==> config.mk <==
export PLATFORM = ihp-sg13g2
export DESIGN_NAME = fb_clk_div
export DESIGN_NICKNAME = d
export VERILOG_FILES = /design/src/rtl/fb_clk_div.sv
export SDC_FILE = /design/constraint.sdc
export NUM_CORES = 1
export LEC_CHECK = 0
export BUFFER_PORTS_ARGS = -buffer_cell sg13g2_buf_2
export CELL_PAD_IN_SITES_DETAIL_PLACEMENT = 1
export CELL_PAD_IN_SITES_GLOBAL_PLACEMENT = 1
export CORE_MARGIN = 24
export CORE_UTILIZATION = 42
export DETAILED_ROUTE_END_ITERATION = 7
export PLACE_DENSITY_LB_ADDON = 0.1
export SLEW_MARGIN = 30
export SYNTH_ARGS = -nofsm -noshare
export SYNTH_HDL_FRONTEND = slang
export SYNTH_SLANG_ARGS = --single-unit
==> constraint.sdc <==
create_clock -name clk -period 1.7 [get_ports clk]
set_clock_uncertainty 0.1 [all_clocks]
set_input_delay 0.255 -clock clk [delete_from_list [all_inputs] [get_ports clk]]
set_output_delay 0.255 -clock clk [all_outputs]
set_load 0.1 [all_outputs]
==> src/rtl/fb_clk_div.sv <==
// Runtime-programmable feedback clock divider: divides clk by N (2..2^DIV_W-1) with 50% duty,
// using a negedge half-cycle extension for odd N. Ratio and enable changes land only on period boundaries.
module fb_clk_div #(
    parameter int DIV_W     = 8,
    parameter int DIV_RESET = 3
) (
    input  logic             clk,
    input  logic             rst_n,
    input  logic             en,
    input  logic             div_load,
    input  logic [DIV_W-1:0] div_in,
    output logic             clk_fb,
    output logic [DIV_W-1:0] div_cur,
    output logic             upd_pending,
    output logic             period_start,
    output logic             load_err
);

    localparam logic [DIV_W-1:0] RST_DIV = DIV_W'(DIV_RESET);
    localparam logic [DIV_W-1:0] ONE     = DIV_W'(1);
    localparam logic [DIV_W-1:0] TWO     = DIV_W'(2);

    if (DIV_RESET < 2 || DIV_RESET > (2 ** DIV_W) - 1) begin : g_bad_div_reset
        $error("fb_clk_div: DIV_RESET out of range 2..2^DIV_W-1");
    end

    logic [DIV_W-1:0] cnt;
    logic [DIV_W-1:0] div_shd;
    logic [DIV_W-1:0] cnt_nxt;
    logic [DIV_W-1:0] div_nxt;
    logic             boundary;
    logic             run_nxt;
    logic             load_ok;
    logic             pos_q;
    logic             neg_q;

    // Parking keeps cnt on the last count of the (possibly just updated) ratio,
    // so the next enabled posedge is always treated as a boundary.
    always_comb begin
        boundary = (cnt == div_cur - ONE);
        div_nxt  = div_cur;
        cnt_nxt  = cnt + ONE;
        run_nxt  = 1'b1;
        if (boundary) begin
            if (upd_pending) begin
                div_nxt = div_shd;
            end
            if (en) begin
                cnt_nxt = '0;
            end else begin
                cnt_nxt = div_nxt - ONE;
                run_nxt = 1'b0;
            end
        end
        load_ok = div_load && (div_in >= TWO);
    end

    always_ff @(posedge clk or negedge rst_n) begin
        if (!rst_n) begin
            cnt          <= RST_DIV - ONE;
            div_cur      <= RST_DIV;
            div_shd      <= RST_DIV;
            upd_pending  <= 1'b0;
            pos_q        <= 1'b0;
            period_start <= 1'b0;
            load_err     <= 1'b0;
        end else begin
            cnt          <= cnt_nxt;
            div_cur      <= div_nxt;
            upd_pending  <= load_ok || (upd_pending && !boundary);
            if (load_ok) begin
                div_shd <= div_in;
            end
            pos_q        <= run_nxt && (cnt_nxt < (div_nxt >> 1));
            period_start <= run_nxt && (cnt_nxt == '0);
            load_err     <= div_load && !load_ok;
        end
    end

    always_ff @(negedge clk or negedge rst_n) begin
        if (!rst_n) begin
            neg_q <= 1'b0;
        end else begin
            neg_q <= pos_q;
        end
    end

    // neg_q is always low across a boundary, so switching the odd select there cannot glitch.
    assign clk_fb = pos_q | (neg_q & div_cur[0]);

endmodule

# Word-level counts from Yosys, hierarchy flattened
# Cells that the tools add are included.
# W data, S select, Z words.
[word_totals]
input_bits = 12
register_bits = 29
out_inout_bits = 12
[op_classes]
n_bitwise = 2
magnitude_cmp = 2
n_reduce_logical = 9
n_eq_ne = 1
add_sub_neg = 3
mux = 7
[ops]
columns = ["operator", "count"]
rows = [
  ["$mux W8", 5],
  ["$sub A8 B1 Y8 const B", 2],
  ["$add A8 B1 Y8 const B", 1],
  ["$eq A8 B8 Y1", 1],
  ["$ge A8 B2 Y1 const B", 1],
  ["$logic_not A8 Y1", 1],
  ["$lt A8 B7 Y1", 1],
  ["$logic_and A1 B1 Y1", 5],
  ["$logic_not A1 Y1", 2],
  ["$mux W1", 2],
  ["$and A1 B1 Y1", 1],
  ["$logic_or A1 B1 Y1", 1],
  ["$or A1 B1 Y1", 1],
]

# Longest topological paths before layout
# Gate-level depths: netlist of the first run.
[depth]
ltp_word = 8
depth_mapped = 12
depth_no_buf = 10

==> summary.txt, run 1 <==
Finish
  • Synth-to-Final Area Change: 36.1%
  • Diode count: 0
  • Filler cells: a little under 600
  • Multi-input logic area: between 0.0015 and 0.002 sq mm
  • Most frequent cells in the layout: buf_1, buf_2, o21ai_1
  • Share of cells above drive strength 1: 22.4%
  • Util after Layout: between 60% and 70%
  • Net count, final: 368
  • Commonest non-fill, non-tap cell in the layout: buf_1
  • FF+latch area: ~0.0014 sq mm

Clock network
  • Reg clk slew, reported paths: 0.04 ns
  • CTS tree: built
  • Clock sink count: 29
  • H-tree Lvls: 3
  • CTS root buf: buf_4
  • TritonCTS buffer count: 9
  • Clock insertion delay at the later pin of the skew report: ~0.23 ns
  • Worst-case clock buffer depth: 2

Setup path
  • FF-to-FF path depth: 11
  • R2R Path Start: div_cur[2]
  • Max incr delay on CP: 0.22 ns
  • Setup crit end kind: register
  • Crit Path Category: reg -> reg
  • Critical path launch point type: register
  • Crit-path cells: nand3b_1 -> nor3_2 -> nand2_1 -> o21ai_1 -> buf_1 -> nand4_1 -> a22oi_1 -> a21o_1 -> nand3_1 -> a221oi_1 -> or3_1
  • Required @ worst endpoint: 1.72 ns
  • Slowest cell on crit path: nand3b_1
  • Crit path launch: div_cur[2]
  • WP data arrival: approximately 2.0 ns
  • CP max FO: 4

STA
  • Final hold slack: between 0.06 and 0.07 ns
  • RSZ-0062 raised after global routing: true
  • Pins Over Slew Limit: 0
  • Slew @ Worst Pin: approximately 0.36 ns
  • FMAX: about 500 MHz
  • Final Cycle Share: 117%
  • Slew headroom: 85.5%
  • Fin. Hold Viols: 0
  • Final setup fails: 4
  • Setup ws final: -0.293 ns
  • Tmin final: about 2 ns
  • Max-fanout violation count: 0

Die
  • CORE AREA: approximately 0.0079 sq mm
  • Chip Width: ~140 um
  • Die span in y: 140 um
  • Starting Density: around 44%
  • # Taps: 0
  • IO Count: 24
  • Num rows: 23
  • DIE AREA: ~0.019 sq mm

Pwr
  • Pwr Total: approximately 1.4 mW
  • Max VDD drop: around 3000 uV
  • Power per cell area: 301 mW/mm^2
  • P_leak: roughly 190 nW

Route
  • Avg WL per Cell: 24.8 um
  • WL Metal2: around 4.8 mm
  • Antenna Nets Post-Route: 0
  • DR vias/cell: 5.74
  • Via count of the routed design: about 2,100
  • WL Metal3: 3.90 mm
  • Final WL: 8.94 mm
  • Metal4 wire length: between 200 and 250 um
  • Drt first pass iters: 4
  • Residual DRC: 0
  • Top Layer Used: Metal5
  • First DRT Iteration DRCs: 78

Yosys
  • Top FF cell, synth: dfrbpq_1
  • Post-Syn Area: 0.00352 sq mm
  • Synthesized flop and latch total: 29
  • Ys Warns: 1
  • Ranking of synthesized cells by area: dfrbpq_1, xnor2_1, o21ai_1
  • Largest area contributor in the netlist: dfrbpq_1
  • Synth Net Count: 244
  • Mapped Avg Cell Area: 15.2 sq um
  • Mapped Cells: approximately 230
  • Post-synth top area share: roughly two fifths
  • Sequential share of the synthesized area: between 40 and 50%
  • Library cells used by synthesis: 33

Global route
  • GRT Util Overall: under 10%
  • Initial antenna violation count: 0
  • First-pass GRT wire length: 13.9 mm
  • Number of global-route vias before repair: roughly 2,200
  • Largest net degree at the start of global routing: 9
  • Overflow after GRT: 0

Job
  • Max cap viols: 0

Run status
  • Status: finished, violations left
  • Failing checks: negative setup slack

Place
  • DP HPWL: slightly below 7 mm
  • I/O Buffers: 23
  • GPL Wtd Cong: between 0.4 and 0.5

Worst hold path
  • Hold_sp: div_in[0]
  • Hold Path Class: in -> reg
  • WHS Path Cells: 2
## sequential cells by signal, summed over array words and instances (netlist names)
register,cells
upd_pending,1
div_shd,8
neg_q,1
cnt,8
period_start,1
pos_q,1
div_cur,8
load_err,1
## kinds of logic after synthesis
logic type	Yosys count	synth area share [%]
AND/OR/NAND/NOR	98	25.9
AO/OA/AOI/OAI	53	15.2
buffers and inverters	22	4.48
XOR/XNOR	17	7.01
flip-flops	29	40.3
multiplexers	13	7.06
## where the power goes
| group | internal, mW | switching [mW] |
|---|---|---|
| clock network | 0.227 | 0.194 |
| registers | 0.921 | 0.00871 |
| logic | 0.0415 | 0.0492 |
## through the flow
stage / instance area [sq um] / setup TNS [ns] / setup WS (ns) / cells
finish: 4790 / -0.527 / -0.293 / 361
global route: 4790 / -1.02 / -0.436 / 361
CTS: 4610 / -0.381 / -0.239 / 355
detailed placement: 4360 / -0.246 / -0.246 / 331
global placement: 4360 / -0.177 / -0.177 / 331
floorplan: 3540 / -0.248 / -0.248 / 232
## critical path: cells and delay by family (launching register included)
| kind | cells | cell delay (ns) |
|---|---|---|
| AO/OA/AOI/OAI | 4 | 0.62 |
| buffers and inverters | 1 | 0.13 |
| flip-flops | 1 | 0.19 |
| AND/OR/NAND/NOR | 6 | 0.85 |
## worst paths after layout
| check | endpoint | slack [ns] |
|---|---|---|
| worst max-delay path | pos_q | -0.29 |
| worst min-delay path | div_shd[0] | 0.06 |
| worst max register to register | pos_q | -0.29 |
| worst min register to register | div_shd[7] | 0.22 |
| max in group asynchronous | neg_q | 0.51 |
| min in group asynchronous | div_shd[6] | 0.34 |
## layer usage
| metal | vias to the layer above | GRT usage (%) |
|---|---|---|
| Metal4 | 2 | 0 |
| Metal2 | 941 | 16.1 |
| Metal1 | 1090 | - |
| Metal5 | - | 0 |
| Metal3 | 38 | 10.2 |
## area by class of cell
class | instances | area share [%]
sequential | 29 | 30.0
timing repair buffer | 119 | 23.3
multi-input combinational | 181 | 41.2
clock buffer | 13 | 3.33
inverter | 15 | 1.74
clock inverter | 4 | 0.454
## what timing repair did
item                                    in CTS  in global routing
hold buffers                                 0                  0
endpoints found under the setup margin       3                  9
endpoints found under the hold margin        0                  0
gates resized for setup                      3                 21
pin swaps                                    9                 13
setup buffers                                8                  7
## Yosys cell counts, drive strengths merged, types with 2 or more instances
| master | count |
|---|---|
| a21o | 7 |
| a21oi | 15 |
| a221oi | 4 |
| a22oi | 5 |
| and2 | 9 |
| and3 | 3 |
| buf | 6 |
| dfrbpq | 29 |
| inv | 16 |
| mux2 | 13 |
| nand2 | 19 |
| nand2b | 4 |
| nand3 | 11 |
| nand3b | 4 |
| nand4 | 5 |
| nor2 | 13 |
| nor2b | 10 |
| nor3 | 10 |
| nor4 | 2 |
| o21ai | 22 |
| or2 | 4 |
| or4 | 2 |
| xnor2 | 14 |
| xor2 | 3 |
(Power assumes the default switching activity.)
==> run 2: changes to the inputs <==
--- a/config.mk
+++ b/config.mk
@@ -11,6 +11,7 @@
 export CORE_MARGIN = 24
 export CORE_UTILIZATION = 42
 export DETAILED_ROUTE_END_ITERATION = 7
+export MAX_ROUTING_LAYER = Metal4
 export PLACE_DENSITY_LB_ADDON = 0.1
 export SLEW_MARGIN = 30
 export SYNTH_ARGS = -nofsm -noshare
==> constraint.sdc (replaced) <==
create_clock -name clk -period 1.7 [get_ports clk]
set_clock_uncertainty 0.1 [all_clocks]
set_input_delay 0.255 -clock clk [delete_from_list [all_inputs] [get_ports clk]]
set_output_delay 0.255 -clock clk [all_outputs]
set_load 0.005 [all_outputs]
==> run 2 against run 1 <==
The flow still finishes with violations (negative setup slack); cell count is 0.83% lower; setup slack worse by 0.18 ns; utilization is 1.4 points lower; register-to-register slack worse by 0.18 ns; combinational power hardly changed; power is 0.12% lower; critical endpoint unchanged; largest cell class unchanged; largest power group unchanged.
==> summary.txt, run 2 (synthesis results as in run 1) <==
Run status
  • Status: finished, violations left
  • Failing checks: negative setup slack

STA
  • Setup ws final: -0.469 ns
  • Tmin final: approximately 2.2 ns
  • Max-fanout violation count: 0
  • Slew @ Worst Pin: about 0.26 ns
  • RSZ-0062 raised after global routing: true
  • Slew headroom: 89.6%
  • FMAX: ~460 MHz
  • Final Cycle Share: 128%
  • Fin. Hold Viols: 0
  • Final setup fails: 7
  • Pins Over Slew Limit: 0

Global route
  • GRT Util Overall: 8.92%
  • Overflow after GRT: 0
  • Initial antenna violation count: 0
  • Number of global-route vias before repair: 2,130
  • First-pass GRT wire length: around 14 mm
  • Largest net degree at the start of global routing: 9

Finish
  • Regs by FF count: cnt x8, div_cur x8, div_shd x8
  • FF+latch area: 0.00143 sq mm
  • Commonest non-fill, non-tap cell in the layout: buf_1
  • Final instance area: 0.00468 sq mm
  • Synth-to-Final Area Change: 33.0%
  • Share of cells above drive strength 1: 22.1%
  • Net count, final: around 370
  • Most frequent cells in the layout: buf_1, buf_2, dfrbpq_1
  • Filler cells: about 600
  • Diode count: 0
  • Multi-input logic area: roughly 0.0020 sq mm
  • Util after Layout: between 50% and 60%

Clock network
  • Reg clk slew, reported paths: ~0.050 ns
  • TritonCTS buffer count: 9
  • H-tree Lvls: 3
  • Clock sink count: 29
  • Clock insertion delay at the later pin of the skew report: approximately 0.23 ns
  • CTS root buf: buf_4
  • Hold_buf cts: 0
  • Worst-case clock buffer depth: 2
  • CTS tree: built

Place
  • GPL Wtd Cong: 0.598
  • Setup slack after placement: -0.340 ns
  • DP HPWL: a little under 7 mm
  • I/O Buffers: 23
  • Post-placement cell area: between 0.004 and 0.005 sq mm

Pwr
  • P_leak: 190 nW
  • Power per cell area: 307 mW/mm^2
  • Max VDD drop: between 2000 and 3000 uV

Route
  • Via count of the routed design: about 2,100
  • First DRT Iteration DRCs: between 100 and 150
  • Drt first pass iters: 4
  • Final WL: between 9 and 10 mm
  • Antenna Nets Post-Route: 0
  • Residual DRC: 0
  • Avg WL per Cell: approximately 26 um
  • DR vias/cell: between 5 and 6

Die
  • IO Count: 24
  • Die span in y: 140 um
  • Chip Width: 140 um
  • Num rows: 23
  • Starting Density: 44.4%
  • # Taps: 0
  • CORE AREA: 0.00793 sq mm
  • DIE AREA: slightly below 0.02 sq mm

Worst hold path
  • WHS Endpoint: div_shd[0]
  • Hold_sp: div_in[0]
  • WHS Path Cells: 2
  • Hold Path Class: in -> reg

Setup path
  • FF-to-FF path depth: 14
  • Required @ worst endpoint: about 1.7 ns
  • WP data arrival: about 2.2 ns
  • Worst r2r dst: pos_q
  • Crit Path Category: reg -> reg
  • FF-to-FF setup slack: -0.47 ns
  • Critical path launch point type: register
  • R2R Path Start: div_cur[2]
  • CP max FO: 4
  • Setup crit end kind: register

Job
  • Max cap viols: 0
## run 2: metrics by stage
step           setup TNS, ns  hold WS [ns]  instances  power, mW
2_1_floorplan        -0.0941         0.189        232      0.993
3_3_place_gp          -0.343         0.212        324       1.03
3_5_place_dp          -0.545         0.222        324       1.03
4_1_cts               -0.398        0.0485        348       1.44
5_1_grt                -1.93        0.0319        358       1.49
6_report              -0.981        0.0542        358       1.44
## run 2: layer usage
metal	share of wire (%)	track usage (%)	routed length (um)
Metal2	56	16.8	5280
Metal3	41	9.74	3920
Metal4	2.9	0	278
Metal5	0	-	0
## run 2: repair_timing
| item | in CTS | in global routing |
|---|---|---|
| pin swaps | 9 | 8 |
| setup buffers | 8 | 12 |
| resized for setup | 6 | 20 |
| endpoints found under the setup margin | 7 | 11 |
| cloned | 0 | 0 |
## run 2: where the power goes
part	switching, mW	internal, mW
combinational	0.0493	0.0417
sequential	0.00823	0.920
clock	0.193	0.227
## run 2: final cells by class
type | instances | share of cell area (%)
timing repair buffer | 116 | 21.5
inverter | 15 | 1.86
clock inverter | 4 | 0.465
clock buffer | 13 | 3.41
sequential | 29 | 30.5
multi-input combinational | 181 | 42.3
## run 2: worst max-delay path by stage
stage,slack [ns],end,cells after the start,startpoint
finish,-0.47,pos_q,14,div_cur[2]
global route,-0.55,pos_q,14,div_cur[2]
CTS,-0.27,pos_q,10,div_cur[2]
detailed placement,-0.34,pos_q,11,div_cur[1]
global placement,-0.25,pos_q,11,div_cur[1]
floorplan,-0.09,pos_q,10,div_cur[2]
## run 2: critical path, stage by stage, from the launching register on
cell and delay, ns:
dfrbpq_2 0.20, buf_2 0.10, nor2_2 0.08, buf_1 0.09, a22oi_1 0.10, or2_1 0.13
a22oi_1 0.18, buf_2 0.14, o21ai_1 0.10, buf_1 0.11, a22oi_1 0.13, a21o_1 0.15
nand3_1 0.13, a221oi_1 0.20, or3_1 0.12
==> run 3: changes to the inputs <==
--- a/config.mk
+++ b/config.mk
@@ -9,11 +9,12 @@
 export CELL_PAD_IN_SITES_DETAIL_PLACEMENT = 1
 export CELL_PAD_IN_SITES_GLOBAL_PLACEMENT = 1
 export CORE_MARGIN = 24
-export CORE_UTILIZATION = 42
+export CORE_UTILIZATION = 47
 export DETAILED_ROUTE_END_ITERATION = 7
+export HOLD_SLACK_MARGIN = 0.06
 export MAX_ROUTING_LAYER = Metal4
 export PLACE_DENSITY_LB_ADDON = 0.1
-export SLEW_MARGIN = 30
+export SLEW_MARGIN = 20
 export SYNTH_ARGS = -nofsm -noshare
 export SYNTH_HDL_FRONTEND = slang
 export SYNTH_SLANG_ARGS = --single-unit
==> constraint.sdc (replaced) <==
create_clock -name clk -period 2.1 [get_ports clk]
set_clock_uncertainty 0.1 [all_clocks]
set_input_delay 0.315 -clock clk [delete_from_list [all_inputs] [get_ports clk]]
set_output_delay 0.315 -clock clk [all_outputs]
set_load 0.005 [all_outputs]
==> run 3 against run 2 <==
The flow now finishes without violations; setup slack better by 0.49 ns; clock power down 24%; global-route usage down 0.20 points; first-iteration DRC count down 6.6%; via count down 10%; power down 21%; flip-flop and latch count unchanged; non-clock buffer count down 56; critical path depth down 2; critical endpoint unchanged; sequential power down 19%; worst hold slack better by 0.074 ns; cell count down 16%.
==> summary.txt, run 3 (synthesis results as in run 1) <==
Pwr
  • Comb power frac: about 6.0%
  • Pwr Total: about 1.1 mW
  • Clock Power Share: around 28%
  • Psw: between 0.15 and 0.2 mW
  • P_leak: roughly 180 nW
  • Reg power frac: ~66%
  • Power per cell area: between 200 and 300 mW/mm^2
  • Internal power: around 0.94 mW
  • Sw frac: 17.4%
  • Max VDD drop: 2900 uV

STA
  • Slew headroom: between 80% and 90%
  • Final hold slack: approximately 0.13 ns
  • Max-fanout violation count: 0
  • Final setup fails: 0
  • Final Cycle Share: roughly 100%
  • FMAX: slightly below 500 MHz
  • Fin. Hold Viols: 0
  • Tmin final: around 2.1 ns
  • Slew @ Worst Pin: ~0.28 ns
  • Pins Over Slew Limit: 0

Route
  • WL Metal2: around 4.3 mm
  • Top Layer Used: Metal4
  • Via count of the routed design: 1,907
  • Drt first pass iters: 4
  • First DRT Iteration DRCs: 127
  • WL Metal3: about 3.5 mm
  • Residual DRC: 0
  • Avg WL per Cell: around 27 um
  • Final WL: a little over 8 mm
  • Metal4 wire length: approximately 290 um
  • DR vias/cell: about 6.4
  • Antenna Nets Post-Route: 0

Global route
  • GRT Util Overall: 8.72%
  • Largest net degree at the start of global routing: 9
  • Initial antenna violation count: 0
  • First-pass GRT wire length: between 10 and 15 mm
  • Overflow after GRT: 0
  • Number of global-route vias before repair: slightly below 2,000

Setup path
  • Crit path launch: div_cur[2]
  • Crit Path Category: reg -> reg
  • R2R Path Start: div_cur[2]
  • FF-to-FF path depth: 12
  • WP data arrival: between 2 and 2.5 ns
  • Critical path launch point type: register
  • CP max FO: 6
  • Worst r2r dst: pos_q
  • Required @ worst endpoint: between 2 and 2.5 ns
  • FF-to-FF setup slack: between 0.02 and 0.025 ns
  • Setup crit end kind: register

Place
  • Post-placement cell area: ~0.0038 sq mm
  • DP HPWL: roughly 6.2 mm
  • I/O Buffers: 23
  • GPL Wtd Cong: about 0.62

Finish
  • Commonest non-fill, non-tap cell in the layout: buf_1
  • FF+latch area: between 0.001 and 0.0015 sq mm
  • Synth-to-Final Area Change: 17.1%
  • Filler cells: 521
  • Net count, final: around 300
  • Diode count: 0
  • Most frequent cells in the layout: buf_1, buf_2, dfrbpq_1
  • Multi-input logic area: ~0.0020 sq mm
  • Share of cells above drive strength 1: between 10% and 20%
  • Final instance area: slightly above 0.004 sq mm
  • Regs by FF count: cnt x8, div_cur x8, div_shd x8

Die
  • Num rows: 22
  • CORE AREA: ~0.0072 sq mm
  • Starting Density: approximately 49%
  • # Taps: 0
  • Chip Width: around 130 um
  • Die span in y: 135 um
  • DIE AREA: about 0.018 sq mm
  • IO Count: 24

Clock network
  • Worst-case clock buffer depth: 2
  • Reg clk slew, reported paths: 0.04 ns
  • Clock sink count: 29
  • CTS root buf: buf_4
  • TritonCTS buffer count: 9
  • CTS tree: built
  • Clock insertion delay at the later pin of the skew report: 0.22 ns
  • H-tree Lvls: 3

Job
  • Max cap viols: 0

Worst hold path
  • WHS Path Cells: 2
  • Hold_sp: div_in[0]
  • Hold Path Class: in -> reg
  • WHS Endpoint: div_shd[0]

Run status
  • Status: complete, no violations
-- run 3: metrics by stage --
stage	utilization, %	instances	setup TNS (ns)	setup WS [ns]
final	57.4	299	0	0.0205
after global routing	57.4	299	-0.0400	-0.0400
after CTS	55.9	288	0	0.000284
after detailed placement	53.2	271	-0.0276	-0.0276
after global placement	53.2	271	0	0.0554
after floorplan	-	232	0	0.277
-- run 3: layout make-up --
| class | instances | area share (%) |
|---|---|---|
| inverters | 15 | 1.98 |
| repair buffers | 60 | 12.0 |
| flip-flops and latches | 29 | 34.7 |
| clock buffers | 10 | 3.35 |
| clock inverters | 4 | 0.528 |
| multi-input cells | 181 | 47.4 |
-- run 3: per-layer routing --
layer | vias to the layer above | track usage (%)
Metal1 | 972 | -
Metal2 | 893 | 16.6
Metal3 | 42 | 9.39
Metal4 | 0 | 0
Metal5 | - | -
-- run 3: worst max-delay path by stage --
stage	end	slack, ns	cells after the start
floorplan	pos_q	0.28	10
global placement	pos_q	0.06	11
detailed placement	pos_q	-0.03	11
CTS	pos_q	0.0003	10
global route	pos_q	-0.04	13
finish	pos_q	0.02	12
-- run 3: timing repair --
item / in CTS / in global routing
pin swaps: 2 / 12
setup endpoints to repair: 1 / 1
hold buffers: 0 / 0
gates resized for setup: 0 / 8
setup buffers: 4 / 11
-- run 3: power by group through the flow --
stage / Sequential (mW) / Combinational [mW] / Clock [mW]
finish: 0.756 / 0.0681 / 0.318
global route: 0.758 / 0.0756 / 0.347
CTS: 0.756 / 0.0681 / 0.320
detailed placement: 0.764 / 0.0675 / 0.00355
global placement: 0.763 / 0.0651 / 0.00355
floorplan: 0.760 / 0.0398 / 0.00355
-- run 3: critical path, cell delays in order, from the launching register on --
cell,delay [ns]
dfrbpq_2,0.22
nand3b_1,0.09
buf_4,0.11
nand2b_1,0.06
o21ai_1,0.19
buf_1,0.12
nand4_1,0.11
o21ai_1,0.23
nand4_1,0.22
a21o_1,0.18
a21oi_2,0.09
a221oi_1,0.10
or3_1,0.16
